The PDK used here is ASAP7 with modified .lib files: the timing, capacitance and power values were changed, while the .lef, .gds and wire RC files are unchanged. All results below are for the modified .lib, and differ from what the original PDK gives.

`src/rtl/tx_mux.sv`:
```
// Transmit-side symbol framer: wraps data-layer packets in STP/SDP ... END (EDB on underrun),
// fills gaps with IDL and inserts COM+SKP ordered sets between packets on a periodic timer.
module tx_mux #(
  parameter int SKP_INTERVAL = 16,
  parameter int SKP_COUNT    = 3
) (
  input  logic       clk,
  input  logic       rst,
  input  logic       enb,
  input  logic [7:0] tx_Data,
  input  logic       tx_Valid,
  input  logic       tx_Last,
  input  logic       tx_Type,
  output logic       tx_Ready,
  output logic [7:0] tx_out,
  output logic       tx_K,
  output logic       tx_Underrun
);

  localparam int TW = (SKP_INTERVAL > 1) ? $clog2(SKP_INTERVAL) : 1;
  localparam int IW = (SKP_COUNT > 1) ? $clog2(SKP_COUNT) : 1;
  localparam logic [TW-1:0] TIMER_LAST = TW'(SKP_INTERVAL - 1);
  localparam logic [IW-1:0] IDX_LAST   = IW'(SKP_COUNT - 1);

  localparam logic [7:0] SYM_COM = 8'hBC;
  localparam logic [7:0] SYM_STP = 8'hFB;
  localparam logic [7:0] SYM_SDP = 8'h5C;
  localparam logic [7:0] SYM_SKP = 8'h1C;
  localparam logic [7:0] SYM_END = 8'hFD;
  localparam logic [7:0] SYM_EDB = 8'hFE;
  localparam logic [7:0] SYM_IDL = 8'h7C;

  typedef enum logic [1:0] {
    S_IDLE,
    S_DATA,
    S_END,
    S_SKP
  } state_t;

  state_t          state_reg, state_next;
  logic [7:0]      out_reg, out_next;
  logic            k_reg, k_next;
  logic            underrun_reg, underrun_next;
  logic [TW-1:0]   timer_reg, timer_next;
  logic            pending_reg, pending_next;
  logic [IW-1:0]   idx_reg, idx_next;

  assign tx_Ready    = enb & (state_reg == S_DATA);
  assign tx_out      = out_reg;
  assign tx_K        = k_reg;
  assign tx_Underrun = underrun_reg;

  always_comb begin
    state_next    = state_reg;
    out_next      = SYM_IDL;
    k_next        = 1'b1;
    underrun_next = 1'b0;
    timer_next    = timer_reg;
    pending_next  = pending_reg;
    idx_next      = idx_reg;

    // The timer is frozen while an ordered set is being sent; the request stays sticky.
    if (state_reg != S_SKP) begin
      if (timer_reg == TIMER_LAST) begin
        timer_next   = '0;
        pending_next = 1'b1;
      end else begin
        timer_next = timer_reg + 1'b1;
      end
    end

    case (state_reg)
      S_IDLE: begin
        if (pending_reg) begin
          out_next   = SYM_COM;
          idx_next   = '0;
          state_next = S_SKP;
        end else if (tx_Valid) begin
          out_next   = tx_Type ? SYM_STP : SYM_SDP;
          state_next = S_DATA;
        end else begin
          out_next = SYM_IDL;
        end
      end
      S_DATA: begin
        if (tx_Valid) begin
          out_next = tx_Data;
          k_next   = 1'b0;
          if (tx_Last) state_next = S_END;
        end else begin
          out_next      = SYM_EDB;
          underrun_next = 1'b1;
          state_next    = S_IDLE;
        end
      end
      S_END: begin
        out_next   = SYM_END;
        state_next = S_IDLE;
      end
      S_SKP: begin
        out_next = SYM_SKP;
        if (idx_reg == IDX_LAST) begin
          state_next   = S_IDLE;
          pending_next = 1'b0;
          timer_next   = '0;
        end else begin
          idx_next = idx_reg + 1'b1;
        end
      end
      default: state_next = S_IDLE;
    endcase
  end

  always_ff @(posedge clk) begin
    if (rst) begin
      state_reg    <= S_IDLE;
      out_reg      <= 8'h00;
      k_reg        <= 1'b0;
      underrun_reg <= 1'b0;
      timer_reg    <= '0;
      pending_reg  <= 1'b0;
      idx_reg      <= '0;
    end else if (enb) begin
      state_reg    <= state_next;
      out_reg      <= out_next;
      k_reg        <= k_next;
      underrun_reg <= underrun_next;
      timer_reg    <= timer_next;
      pending_reg  <= pending_next;
      idx_reg      <= idx_next;
    end
  end

endmodule
```
`config.mk`:
```
export PLATFORM = asap7
export DESIGN_NAME = tx_mux
export DESIGN_NICKNAME = d
export VERILOG_FILES = /design/src/rtl/tx_mux.sv
export SDC_FILE = /design/constraint.sdc
export NUM_CORES = 1
export LEC_CHECK = 0
export ABC_AREA = 1
export BUFFER_PORTS_ARGS = -buffer_cell BUFx4_ASAP7_75t_R
export CORE_AREA = 2 2 10 7.1
export CORNER = TC
export CTS_CLUSTER_SIZE = 16
export DETAILED_ROUTE_END_ITERATION = 7
export DIE_AREA = 0 0 12 9.1
export PLACE_DENSITY_LB_ADDON = 0.12
export SETUP_SLACK_MARGIN = 30.0
export SLEW_MARGIN = 20
export SYNTH_ARGS = -nofsm -noshare
export SYNTH_HDL_FRONTEND = slang
export SYNTH_SLANG_ARGS = --single-unit
export TC_NLDM_LIB_FILES = /design/modified/asap7sc7p5t_AO_RVT_TT_nldm_211120.lib /design/modified/asap7sc7p5t_INVBUF_RVT_TT_nldm_220122.lib /design/modified/asap7sc7p5t_OA_RVT_TT_nldm_211120.lib /design/modified/asap7sc7p5t_SIMPLE_RVT_TT_nldm_211120.lib /design/modified/asap7sc7p5t_SEQ_RVT_TT_nldm_220123.lib
```
`constraint.sdc`:
```
# times in ps, capacitances in fF
create_clock -name clk -period 670 [get_ports clk]
set_clock_uncertainty 15 [all_clocks]
set_input_delay 134 -clock clk [delete_from_list [all_inputs] [get_ports clk]]
set_output_delay 134 -clock clk [all_outputs]
set_load 0.5 [all_outputs]
```
`asap7_excerpts/config.mk`:
```
# Excerpt of asap7/config.mk
# The design's config.mk overrides what is set with ?=.
export DONT_USE_CELLS          = *x1p*_ASAP7* *xp*_ASAP7*
export DONT_USE_CELLS          += SDF* ICG*
export MIN_ROUTING_LAYER       ?= M2
export MIN_CLK_ROUTING_LAYER   ?= M4
export MAX_ROUTING_LAYER       ?= M7
```
`asap7_excerpts/tech.lef`:
```
# Excerpt of asap7/lef/asap7_tech_1x_201209.lef
LAYER M2
  TYPE ROUTING ;
  DIRECTION HORIZONTAL ;
  WIDTH 0.018 ;
  PITCH 0.045 0.036 ;
END M2
LAYER M3
  TYPE ROUTING ;
  DIRECTION VERTICAL ;
  PITCH 0.036 ;
  WIDTH 0.018 ;
END M3
LAYER M4
  TYPE ROUTING ;
  DIRECTION HORIZONTAL ;
  PITCH 0.048 ;
  WIDTH 0.024 ;
END M4
LAYER M5
  TYPE ROUTING ;
  DIRECTION VERTICAL ;
  PITCH 0.048 ;
  WIDTH 0.024 ;
END M5
LAYER M6
  TYPE ROUTING ;
  DIRECTION HORIZONTAL ;
  PITCH 0.064 ;
  WIDTH 0.032 ;
END M6
LAYER M7
  TYPE ROUTING ;
  DIRECTION VERTICAL ;
  PITCH 0.064 ;
  WIDTH 0.032 ;
  TYPE ROUTING ;
  DIRECTION VERTICAL ;
END M7
# Excerpt of asap7/lef/asap7sc7p5t_28_R_1x_220121a.lef
SITE asap7sc7p5t
  CLASS CORE ;
  SIZE 0.054 BY 0.270 ;
END asap7sc7p5t
```
`asap7_excerpts/setRC.tcl`:
```
# Excerpt of asap7/setRC.tcl
# Resistance in kohm and capacitance in fF, per um of wire. Final timing uses extracted values instead.
set_layer_rc -layer M2 -resistance 4.62311E-02 -capacitance 1.84542E-01
set_layer_rc -layer M3 -resistance 3.63251E-02 -capacitance 1.53955E-01
set_layer_rc -layer M4 -resistance 2.03083E-02 -capacitance 1.89434E-01
set_layer_rc -layer M5 -resistance 1.93005E-02 -capacitance 1.71593E-01
set_layer_rc -layer M6 -resistance 1.18619E-02 -capacitance 1.76146E-01
set_layer_rc -layer M7 -resistance 1.25311E-02 -capacitance 1.47030E-01
set_wire_rc -signal -resistance 3.23151E-02 -capacitance 1.73323E-01
set_wire_rc -clock -resistance 5.13971E-02 -capacitance 1.44549E-01
```
`asap7_excerpts/modified/cells.lib`:
```
/* Modified .lib (not the original ASAP7 values) */
/* Excerpt of the modified library that the flow read. Cells: for some kinds of gate, the type with
   the most instances after synthesis of the first run. Some cells of the worst setup path after
   synthesis of the first run are included. Delay tables are given for some arcs of that path, cut
   to the rows and columns near its slews and loads. Further tables are examples, with their first
   few index points only. Units and nominal conditions, the same in each file, are given once. Other
   cells, attributes and tables are omitted. */
/* /design/modified/asap7sc7p5t_AO_RVT_TT_nldm_211120.lib (modified) */
library (asap7sc7p5t_AO_RVT_TT_nldm_211120) {
  delay_model : table_lookup;
  capacitive_load_unit (1,ff);
  leakage_power_unit : "1pW";
  time_unit : "1ps";
  voltage_unit : "1V";
  nom_voltage : 0.7;
  lu_table_template (delay_template_7x7_x1) {
    variable_1 : input_net_transition;
    variable_2 : total_output_net_capacitance;
  }
  power_lut_template (power_template_7x7_x1) {
    variable_1 : input_transition_time;
    variable_2 : total_output_net_capacitance;
  }
  cell (AOI21x1_ASAP7_75t_R) {
    area : 0.11664;
    leakage_power () {
      value : 87.6017;
    }
    pin (Y) {
      direction : output;
      function : "(!A1 * !B) + (!A2 * !B)";
      max_capacitance : 23.04;
      timing () {
        related_pin : "A1";
        timing_sense : negative_unate;
        timing_type : combinational;
        cell_rise (delay_template_7x7_x1) {
          index_1 ("5, 10");
          index_2 ("0.36, 0.72");
          values ( \
            "13.2406, 15.7168", \
            "15.2617, 17.7143" \
          );
        }
      }
      internal_power () {
        related_pin : "B";
        when : "(!A1 * !A2)";
        rise_power (power_template_7x7_x1) {
          index_1 ("5, 10");
          index_2 ("0.36, 0.72, 1.44");
          values ( \
            "0.172487, 0.175171, 0.178446", \
            "0.16858, 0.171918, 0.174938" \
          );
        }
      }
    }
    pin (A1) {
      direction : input;
      capacitance : 0.81214;
    }
    pin (A2) {
      direction : input;
      capacitance : 0.703201;
    }
    pin (B) {
      direction : input;
      capacitance : 0.82809;
    }
  }
}
/* /design/modified/asap7sc7p5t_INVBUF_RVT_TT_nldm_220122.lib (modified) */
library (asap7sc7p5t_INVBUF_RVT_TT_nldm_211120) {
  lu_table_template (delay_template_7x7_x1) {
    variable_1 : input_net_transition;
    variable_2 : total_output_net_capacitance;
  }
  cell (BUFx2_ASAP7_75t_R) {
    area : 0.0729;
    leakage_power () {
      value : 73.67;
    }
    pin (Y) {
      direction : output;
      function : "A";
      max_capacitance : 92.16;
      timing () {
        related_pin : "A";
        timing_sense : positive_unate;
        timing_type : combinational;
        cell_fall (delay_template_7x7_x1) {
          index_1 ("5, 10");
          index_2 ("2.88, 5.76");
          values ( \
            "26.2516, 32.6722", \
            "28.3341, 34.7555" \
          );
        }
      }
    }
    pin (A) {
      direction : input;
      capacitance : 0.395366;
    }
  }
  cell (INVx1_ASAP7_75t_R) {
    area : 0.04374;
    leakage_power () {
      value : 20.9751;
    }
    pin (Y) {
      direction : output;
      function : "!A";
      max_capacitance : 46.08;
    }
    pin (A) {
      direction : input;
      capacitance : 0.644725;
    }
  }
  cell (INVx3_ASAP7_75t_R) {
    area : 0.0729;
    pin (Y) {
      direction : output;
      function : "!A";
      max_capacitance : 92.16;
      timing () {
        related_pin : "A";
        timing_sense : negative_unate;
        timing_type : combinational;
        cell_rise (delay_template_7x7_x1) {
          index_1 ("20, 40");
          index_2 ("1.44, 2.88, 5.76, 11.52");
          values ( \
            "13.0602, 16.9017, 22.9018, 33.0782", \
            "17.3813, 22.8906, 31.0939, 43.2836" \
          );
        }
      }
    }
    pin (A) {
      direction : input;
      capacitance : 1.83753;
    }
  }
}
/* /design/modified/asap7sc7p5t_OA_RVT_TT_nldm_211120.lib (modified) */
library (asap7sc7p5t_OA_RVT_TT_nldm_211120) {
  lu_table_template (delay_template_7x7_x1) {
    variable_1 : input_net_transition;
    variable_2 : total_output_net_capacitance;
  }
  cell (OAI21x1_ASAP7_75t_R) {
    area : 0.11664;
    leakage_power () {
      value : 114.87;
    }
    pin (Y) {
      direction : output;
      function : "(!A1 * !A2) + (!B)";
      max_capacitance : 46.08;
      timing () {
        related_pin : "A1";
        timing_sense : negative_unate;
        timing_type : combinational;
        cell_rise (delay_template_7x7_x1) {
          index_1 ("5, 10");
          index_2 ("0.72, 1.44, 2.88");
          values ( \
            "15.4974, 19.7721, 28.2558", \
            "17.7729, 22.0905, 30.6278" \
          );
        }
      }
    }
    pin (A1) {
      direction : input;
      capacitance : 0.990036;
    }
    pin (A2) {
      direction : input;
      capacitance : 0.847722;
    }
    pin (B) {
      direction : input;
      capacitance : 1.11311;
    }
  }
}
/* /design/modified/asap7sc7p5t_SIMPLE_RVT_TT_nldm_211120.lib (modified) */
library (asap7sc7p5t_SIMPLE_RVT_TT_nldm_211120) {
  lu_table_template (delay_template_7x7_x1) {
    variable_1 : input_net_transition;
    variable_2 : total_output_net_capacitance;
  }
  power_lut_template (power_template_7x7_x1) {
    variable_1 : input_transition_time;
    variable_2 : total_output_net_capacitance;
  }
  cell (AND2x2_ASAP7_75t_R) {
    area : 0.08748;
    leakage_power () {
      value : 121.327;
    }
    pin (Y) {
      direction : output;
      function : "(A * B)";
      max_capacitance : 92.16;
      timing () {
        related_pin : "A";
        timing_sense : positive_unate;
        timing_type : combinational;
        cell_rise (delay_template_7x7_x1) {
          index_1 ("5, 10");
          index_2 ("1.44, 2.88, 5.76");
          values ( \
            "36.1037, 42.7612, 54.328", \
            "38.3542, 44.9917, 56.603" \
          );
        }
      }
    }
    pin (A) {
      direction : input;
      capacitance : 0.478493;
    }
    pin (B) {
      direction : input;
      capacitance : 0.521059;
    }
  }
  cell (NAND2x1_ASAP7_75t_R) {
    area : 0.08748;
    leakage_power () {
      value : 68.4266;
    }
    pin (Y) {
      direction : output;
      function : "(!A) + (!B)";
      max_capacitance : 46.08;
      timing () {
        related_pin : "A";
        timing_sense : negative_unate;
        timing_type : combinational;
        cell_rise (delay_template_7x7_x1) {
          index_1 ("5, 10");
          index_2 ("0.72, 1.44");
          values ( \
            "13.1789, 16.9435", \
            "15.3575, 19.2456" \
          );
        }
      }
      internal_power () {
        related_pin : "B";
        rise_power (power_template_7x7_x1) {
          index_1 ("5, 10");
          index_2 ("0.72, 1.44");
          values ( \
            "0.104703, 0.108868", \
            "0.100584, 0.103847" \
          );
        }
      }
    }
    pin (A) {
      direction : input;
      capacitance : 0.663423;
    }
    pin (B) {
      direction : input;
      capacitance : 0.663522;
    }
  }
  cell (NOR2x1_ASAP7_75t_R) {
    area : 0.08748;
    leakage_power () {
      value : 42.6727;
    }
    pin (Y) {
      direction : output;
      function : "(!A * !B)";
      max_capacitance : 46.08;
    }
    pin (A) {
      direction : input;
      capacitance : 0.680925;
    }
    pin (B) {
      direction : input;
      capacitance : 0.691682;
    }
  }
  cell (NOR2x2_ASAP7_75t_R) {
    area : 0.1458;
    pin (Y) {
      direction : output;
      function : "(!A * !B)";
      max_capacitance : 92.16;
      timing () {
        related_pin : "A";
        timing_sense : negative_unate;
        timing_type : combinational;
        cell_fall (delay_template_7x7_x1) {
          index_1 ("20, 40, 80");
          index_2 ("1.44, 2.88");
          values ( \
            "18.2059, 22.0108", \
            "24.191, 29.3598", \
            "32.5406, 39.2126" \
          );
        }
      }
    }
    pin (A) {
      direction : input;
      capacitance : 1.31294;
    }
    pin (B) {
      direction : input;
      capacitance : 1.39456;
    }
  }
  cell (OR3x1_ASAP7_75t_R) {
    area : 0.08748;
    leakage_power () {
      value : 79.0292;
    }
    pin (Y) {
      direction : output;
      function : "(A) + (B) + (C)";
      max_capacitance : 46.08;
      timing () {
        related_pin : "A";
        timing_sense : positive_unate;
        timing_type : combinational;
        cell_rise (delay_template_7x7_x1) {
          index_1 ("5, 10");
          index_2 ("0.72, 1.44");
          values ( \
            "24.4806, 30.1116", \
            "27.5639, 33.1842" \
          );
        }
      }
    }
    pin (A) {
      direction : input;
      capacitance : 0.425886;
    }
    pin (B) {
      direction : input;
      capacitance : 0.398205;
    }
    pin (C) {
      direction : input;
      capacitance : 0.398411;
    }
  }
}
/* /design/modified/asap7sc7p5t_SEQ_RVT_TT_nldm_220123.lib (modified) */
library (asap7sc7p5t_SEQ_RVT_TT_nldm_220123) {
  lu_table_template (delay_template_7x7) {
    variable_1 : input_net_transition;
    variable_2 : total_output_net_capacitance;
  }
  power_lut_template (passive_power_template_7x1) {
    variable_1 : input_transition_time;
  }
  cell (DFFHQNx1_ASAP7_75t_R) {
    area : 0.2916;
    leakage_power () {
      value : 149.329;
    }
    pin (QN) {
      direction : output;
      function : "IQN";
      max_capacitance : 46.08;
      timing () {
        related_pin : "CLK";
        timing_sense : non_unate;
        timing_type : rising_edge;
        cell_rise (delay_template_7x7) {
          index_1 ("5, 10, 20");
          index_2 ("0.72, 1.44, 2.88");
          values ( \
            "61.4201, 67.8036, 78.2003", \
            "63.6808, 70.0715, 80.4704", \
            "67.9492, 74.3417, 84.7394" \
          );
        }
      }
    }
    pin (CLK) {
      direction : input;
      capacitance : 0.332315;
      internal_power () {
        when : "(!D * !QN)";
        fall_power (passive_power_template_7x1) {
          index_1 ("5, 10");
          values ( \
            "0.338564, 0.336539" \
          );
        }
      }
    }
    pin (D) {
      direction : input;
      capacitance : 0.391175;
    }
    ff (IQN,IQNN) {
      clocked_on : "CLK";
      next_state : "!D";
    }
  }
}
```
The following results are with the modified .lib, not the original.
Use of the excerpt's cells after synthesis of the first run
{"cell_type": "NAND2x1", "count": 25, "total_area_um2": 2.187}
{"cell_type": "INVx1", "count": 24, "total_area_um2": 1.050}
{"cell_type": "DFFHQNx1", "count": 19, "total_area_um2": 5.540}
{"cell_type": "NOR2x1", "count": 19, "total_area_um2": 1.662}
{"cell_type": "AOI21x1", "count": 15, "total_area_um2": 1.750}
{"cell_type": "OAI21x1", "count": 6, "total_area_um2": 0.700}
{"cell_type": "BUFx2", "count": 3, "total_area_um2": 0.219}
{"cell_type": "NOR2x2", "count": 2, "total_area_um2": 0.292}
{"cell_type": "AND2x2", "count": 2, "total_area_um2": 0.175}
{"cell_type": "OR3x1", "count": 1, "total_area_um2": 0.087}
{"cell_type": "INVx3", "count": 1, "total_area_um2": 0.073}
{"cell_type": "other types (16)", "count": 36, "total_area_um2": 4.855}
{"cell_type": "all cells", "count": 153, "total_area_um2": 18.590}

Slew, load and delay along the worst setup path after synthesis of the first run
No wires, ideal clock.
{"block": "synth_launch", "path_type": "input to output", "port_arrival_ps": 134.0}
{"cell_type": "BUFx2", "arc": "A -> Y", "edge_in_out": "fall -> fall", "in_slew_ps": 0.0, "fanout": 5, "load_fF": 4.42, "cell_delay_ps": 27.6}
{"cell_type": "INVx3", "arc": "A -> Y", "edge_in_out": "fall -> rise", "in_slew_ps": 23.6, "fanout": 4, "load_fF": 3.36, "cell_delay_ps": 19.0}
{"cell_type": "NOR2x2", "arc": "A -> Y", "edge_in_out": "rise -> fall", "in_slew_ps": 21.5, "fanout": 3, "load_fF": 2.14, "cell_delay_ps": 20.5}
{"block": "synth_path_end", "arrival_time_ps": 201.2, "required_ps": 521.0, "setup_slack_ps": 319.8}

The following results are with the modified .lib, not the original.
==> results of run 1 <==
-- placed cells by master (no fill, tap or decap), drive strengths merged --
master and instances:
OA21 3, OAI21 6, INV 28, AO21 8
NAND3 6, AOI22 3, BUF 28, AOI221 1
OR3 1, NOR3 3, AND2 3, DFFHQN 19
AOI21 15, NOR2 21, NAND2 29
-- area by class of cell --
class / instances / area share, %
multi-input combinational: 99 / 49.83
sequential: 19 / 25.55
timing repair buffer: 24 / 11.30
inverter: 28 / 6.523
tap: 36 / 4.842
clock buffer: 4 / 1.950
-- worst max-delay path: cells and delay by family (launching register included) --
kind | cells | cell delay, ps
buffers and inverters | 2 | 64
and+or+nand+nor | 2 | 58
DFF | 1 | 130
-- final timing paths --
check / depth (start not counted) / startpoint / end / slack [ps]
min reg2reg: 3 / tx_out[2] / tx_out[2] / 75
min: 3 / tx_out[2] / tx_out[2] / 75
max reg2reg: 6 / state_reg[0] / idx_reg[1] / 321
max: 4 / state_reg[0] / tx_Ready / 215
-- routing by layer --
layer	up-vias	wire, µm	global-route usage (%)
M1	515	-	-
M2	644	155	9.619
M3	76	133	6.639
M4	20	35	2.166
M5	2	22	1.262
M6	0	0	0
M7	-	0	0
-- kinds of logic (layout without fill, tap and decap cells) --
group                  Yosys count  count (layout)  share of synthesized area, %
buffers and inverters           35              56                         12.08
and+or+nand+nor                 63              63                         36.08
AOI/OAI and AO/OA               36              36                         22.04
DFF                             19              19                         29.80
-- metrics by stage --
step | utilization (%) | power, mW | worst slack [ps] | hold slack, ps | area, µm²
after floorplan | - | 0.03186 | 319.8 | 71.66 | 18.59
after CTS | 56.20 | 0.05108 | 212.2 | 75.89 | 21.68
after global routing | 56.20 | 0.05282 | 198.9 | 79.14 | 21.68
after detailed placement | 55.10 | 0.03557 | 232.4 | 76.60 | 21.26
after global placement | 55.10 | 0.03558 | 236.4 | 77.32 | 21.26
final | 56.20 | 0.05041 | 214.7 | 75.02 | 21.68
-- power by group --
group	switching (mW)	internal (mW)
clock network	0.00858	0.00725
logic	0.00715	0.00530
registers	0.00138	0.0207
==> run_results.csv, run 1 <==
group,metric,value,unit
outcome,status,"finished clean",
worst_setup_path,crit_fanout,8,
synth,yosys.area.top_type,"DFFHQNx1",
cts,postCtsSetupBuffers,0,
finish,fin_cells,210,
worst_setup_path,required,521,ps
synth,synth_nets,167,
power,pwr_density_cell,2325,nW/µm²
cts,clk_pin_slew,32,ps
synth,synth_commonest_cells,"25 x NAND2x1, 24 x INVx1, 19 x DFFHQNx1, 19 x NOR2x1, 15 x AOI21x1",
worst_setup_path,slowest_delay,130,ps
synth,ys_async_sr_fraction,0,%
drt,drc,0,
drt,drt_iter0_drc,13,
finish,final.fill_count,212,
placed_design,io_buffers,24,
sta,slew_headroom,57.38,%
synth,synth_cells,153,
finish,regArea,5.540,µm²
synth,avgSynthCellArea,0.1215,µm²
global_routing,grt_pass1_vias,1152,
placed_design,place_congestion,0.5625,
cts,cts_buffer_depth,2,
worst_setup_path,critical_path_class,"flip-flop to primary output",
sta,period_minus_slack,455.3,ps
finish,n_antenna_cell,0,
synth,ys.flop_type,"DFFHQNx1",
synth,ys_seq_area_share,29.80,%
cts,cts_tree,"built",
cts,clock-sinks,19,
floorplan,die_h,9.100,µm
floorplan,row_count,18,
finish,multi_input_area,10.80,µm²
synth,syn-cell-area,18.59,µm²
floorplan,fp.dieArea,109.2,µm²
cts,post_cts_resized,0,
power,leakage,11.48,nW
sta,grt_setup_unrepaired,"no",
placed_design,dpl.hpwl,287.7,µm
synth,yosys-top-cells-area,"DFFHQNx1 30%, NAND2x1 12%, AOI21x1 9.4%, NOR2x1 8.9%, INVx1 5.6%",
cts,h-tree-depth,1,
cts,cts_buffers,3,
worst_setup_path,crit_path_end_kind,"primary output",
drt,viasPerCell,5.986,
worst_setup_path,cp.arrival,306,ps
synth,synth_top_area_share,29.80,%
synth,synth_most_common_cell,"NAND2x1",
worst_setup_path,startpoint_type,"flip-flop",
drt,wl_per_cell,1.652,µm
drt,antenna_left,0,
finish,nNetsFinal,189,
placed_design,dp_cells,206,
synth,ys_seq_elements,19,
worst_setup_path,slowest_stage,"DFFHQNx1",
global_routing,track_usage,4.026,%
sta,setup_violations,0,
sta,period_share,67.95,%
cts,insertion_delay,54,ps
global_routing,grt_max_degree,17,
floorplan,die_x,12,µm
sta,tightest_slew,136.4,ps
drt,dr.pass1.iters,2,
synth,synth_cell_type_count,27,
sta,setup_tns,0,ps
sta,finalHoldViolCount,0,
finish,areaGrowthSynthToFinish,16.62,%
drt,vias,1257,
worst_hold_path,worstHoldPathType,"flip-flop to flip-flop",
floorplan,ioPinCount,25,
job,max_cap_violations,0,
cts,ctsHoldBuffers,0,
power,ir_drop,0.7815,mV
finish,layout-drive-gt1-share,25.86,%
worst_setup_path,path_cells,"INVx8 > NAND2x2 > NOR2x2 > BUFx4",
synth,yosys_warnings,1,
floorplan,core_area,38.58,µm²
floorplan,initial_core_util,48.19,%
drt,wl,347,µm
finish,largest_reg_flops,8,
cts,clock_tree.root_cell,"BUFx2",
sta,drv_slew,0,
global_routing,grt_overflow,0,
global_routing,grt_pass1_wl,563,µm
sta,fmax,2196,MHz
(Power assumes the default switching activity.)
==> inputs of run 2 (changes only) <==
clock period = 450 ps   (was 670 ps; I/O delays follow)
The following results are with the modified .lib, not the original.
==> run_results.csv, run 2 (same netlist as run 1, synthesis figures left out) <==
group,metric,value,unit
drt,antenna_left,0,
placed_design,place_congestion,0.5747,
global_routing,track_usage,4.161,%
finish,nNetsFinal,189,
cts,clock-sinks,19,
worst_setup_path,required,345,ps
worst_setup_path,crit_fanout,7,
placed_design,place_area,21.26,µm²
drt,drc,0,
worst_setup_path,critical_path_class,"flip-flop to primary output",
finish,layout-drive-gt1-share,26.44,%
floorplan,initial_core_util,48.19,%
finish,largest_reg_flops,8,
outcome,status,"finished clean",
sta,finalHoldViolCount,0,
floorplan,fp.dieArea,109.2,µm²
floorplan,ioPinCount,25,
finish,n_antenna_cell,0,
floorplan,row_count,18,
power,pwr_density_cell,3693,nW/µm²
cts,clk_pin_slew,40,ps
sta,setup_slack,49.93,ps
drt,wl,362,µm
job,max_cap_violations,0,
cts,cts_buffer_depth,2,
cts,h-tree-depth,1,
sta,period_minus_slack,400.1,ps
global_routing,grt_max_degree,17,
sta,fmax,2500,MHz
drt,dr.pass1.iters,3,
sta,tightest_slew,111.8,ps
placed_design,dpl.hpwl,300.5,µm
cts,clock_tree.root_cell,"BUFx2",
drt,wl_per_cell,1.724,µm
cts,cts_tree,"built",
sta,slew_headroom,65.06,%
worst_setup_path,cp.arrival,295,ps
power,power.total,0.08054,mW
sta,drv_slew,0,
power,ir_drop,1.304,mV
global_routing,grt_overflow,0,
placed_design,pre_cts_slack,102.2,ps
global_routing,grt_pass1_vias,1174,
floorplan,core_area,38.58,µm²
floorplan,die_x,12,µm
sta,period_share,88.91,%
floorplan,die_h,9.100,µm
cts,postCtsSetupBuffers,0,
worst_hold_path,worstHoldPathType,"input port to flip-flop",
placed_design,io_buffers,24,
finish,final_cell_mix,"25 x NAND2x1, 24 x INVx1, 24 x BUFx4",
sta,grt_setup_unrepaired,"no",
global_routing,grt_pass1_wl,580,µm
power,leakage,11.62,nW
finish,final_util,56.54,%
finish,areaGrowthSynthToFinish,17.33,%
cts,cts_buffers,3,
drt,viasPerCell,5.871,
drt,drt_iter0_drc,26,
worst_setup_path,startpoint_type,"flip-flop",
sta,setup_tns,0,ps
worst_setup_path,crit_path_end_kind,"primary output",
finish,layout_commonest_cell,"NAND2x1",
cts,insertion_delay,56,ps
drt,vias,1233,
finish,stdcell_area,21.81,µm²
sta,setup_violations,0,
==> run 2: changes by cell type in the layout (fill, tap and decap cells not counted) <==
cell,previous run,this run
DFFHQNx1,19,18
DFFHQNx2,0,1
BUFx10,1,0
BUFx16f,0,1
==> run 2: path summary, 6_finish.rpt <==
kind                start          end  slack [ps]  depth (start not counted)
max          state_reg[1]     tx_Ready          50                          3
min            tx_Data[3]    tx_out[3]          47                          3
min reg2reg   tx_Underrun  tx_Underrun          77                          3
max reg2reg  state_reg[1]   idx_reg[1]         109                          6
==> run 2: repair_timing <==
action,in CTS,in global routing
hold buffers,0,0
gates resized for setup,0,1
endpoints found under the setup margin,0,1
==> run 2: routing by layer <==
| layer | wire length [µm] | global-route usage, % |
|---|---|---|
| M2 | 160 | 9.641 |
| M3 | 139 | 6.757 |
| M4 | 41 | 2.770 |
| M5 | 21 | 1.222 |
| M6 | 0 | 0 |
| M7 | 0 | 0 |
==> run 2: cell type report <==
class / count / area (µm²)
clock buffer: 4 / 0.5395
timing repair buffer: 24 / 2.449
inverter: 28 / 1.414
sequential: 19 / 5.555
fill: 212 / 16.77
tap: 36 / 1.050
multi-input combinational: 99 / 10.80
==> run 2: power breakdown <==
group / switching (mW) / internal, mW / leakage, nW
logic: 0.0107 / 0.00782 / 8.43
clock network: 0.0143 / 0.0146 / 0.387
registers: 0.00216 / 0.0309 / 2.80
total: 0.0272 / 0.0533 / 11.6
==> run 2: stage by stage <==
| stage | hold WS (ps) | std cells |
|---|---|---|
| after floorplan | 71.66 | 153 |
| after global placement | 77.38 | 206 |
| after detailed placement | 78.84 | 206 |
| after CTS | 48.34 | 210 |
| after global routing | 49.25 | 210 |
| final | 47.12 | 210 |
==> run 2: worst max-delay path, stage by stage, from the launching register on <==
cell and delay [ps]:
DFFHQNx1 118, NAND2x2 53, NOR2x2 27, BUFx4 39
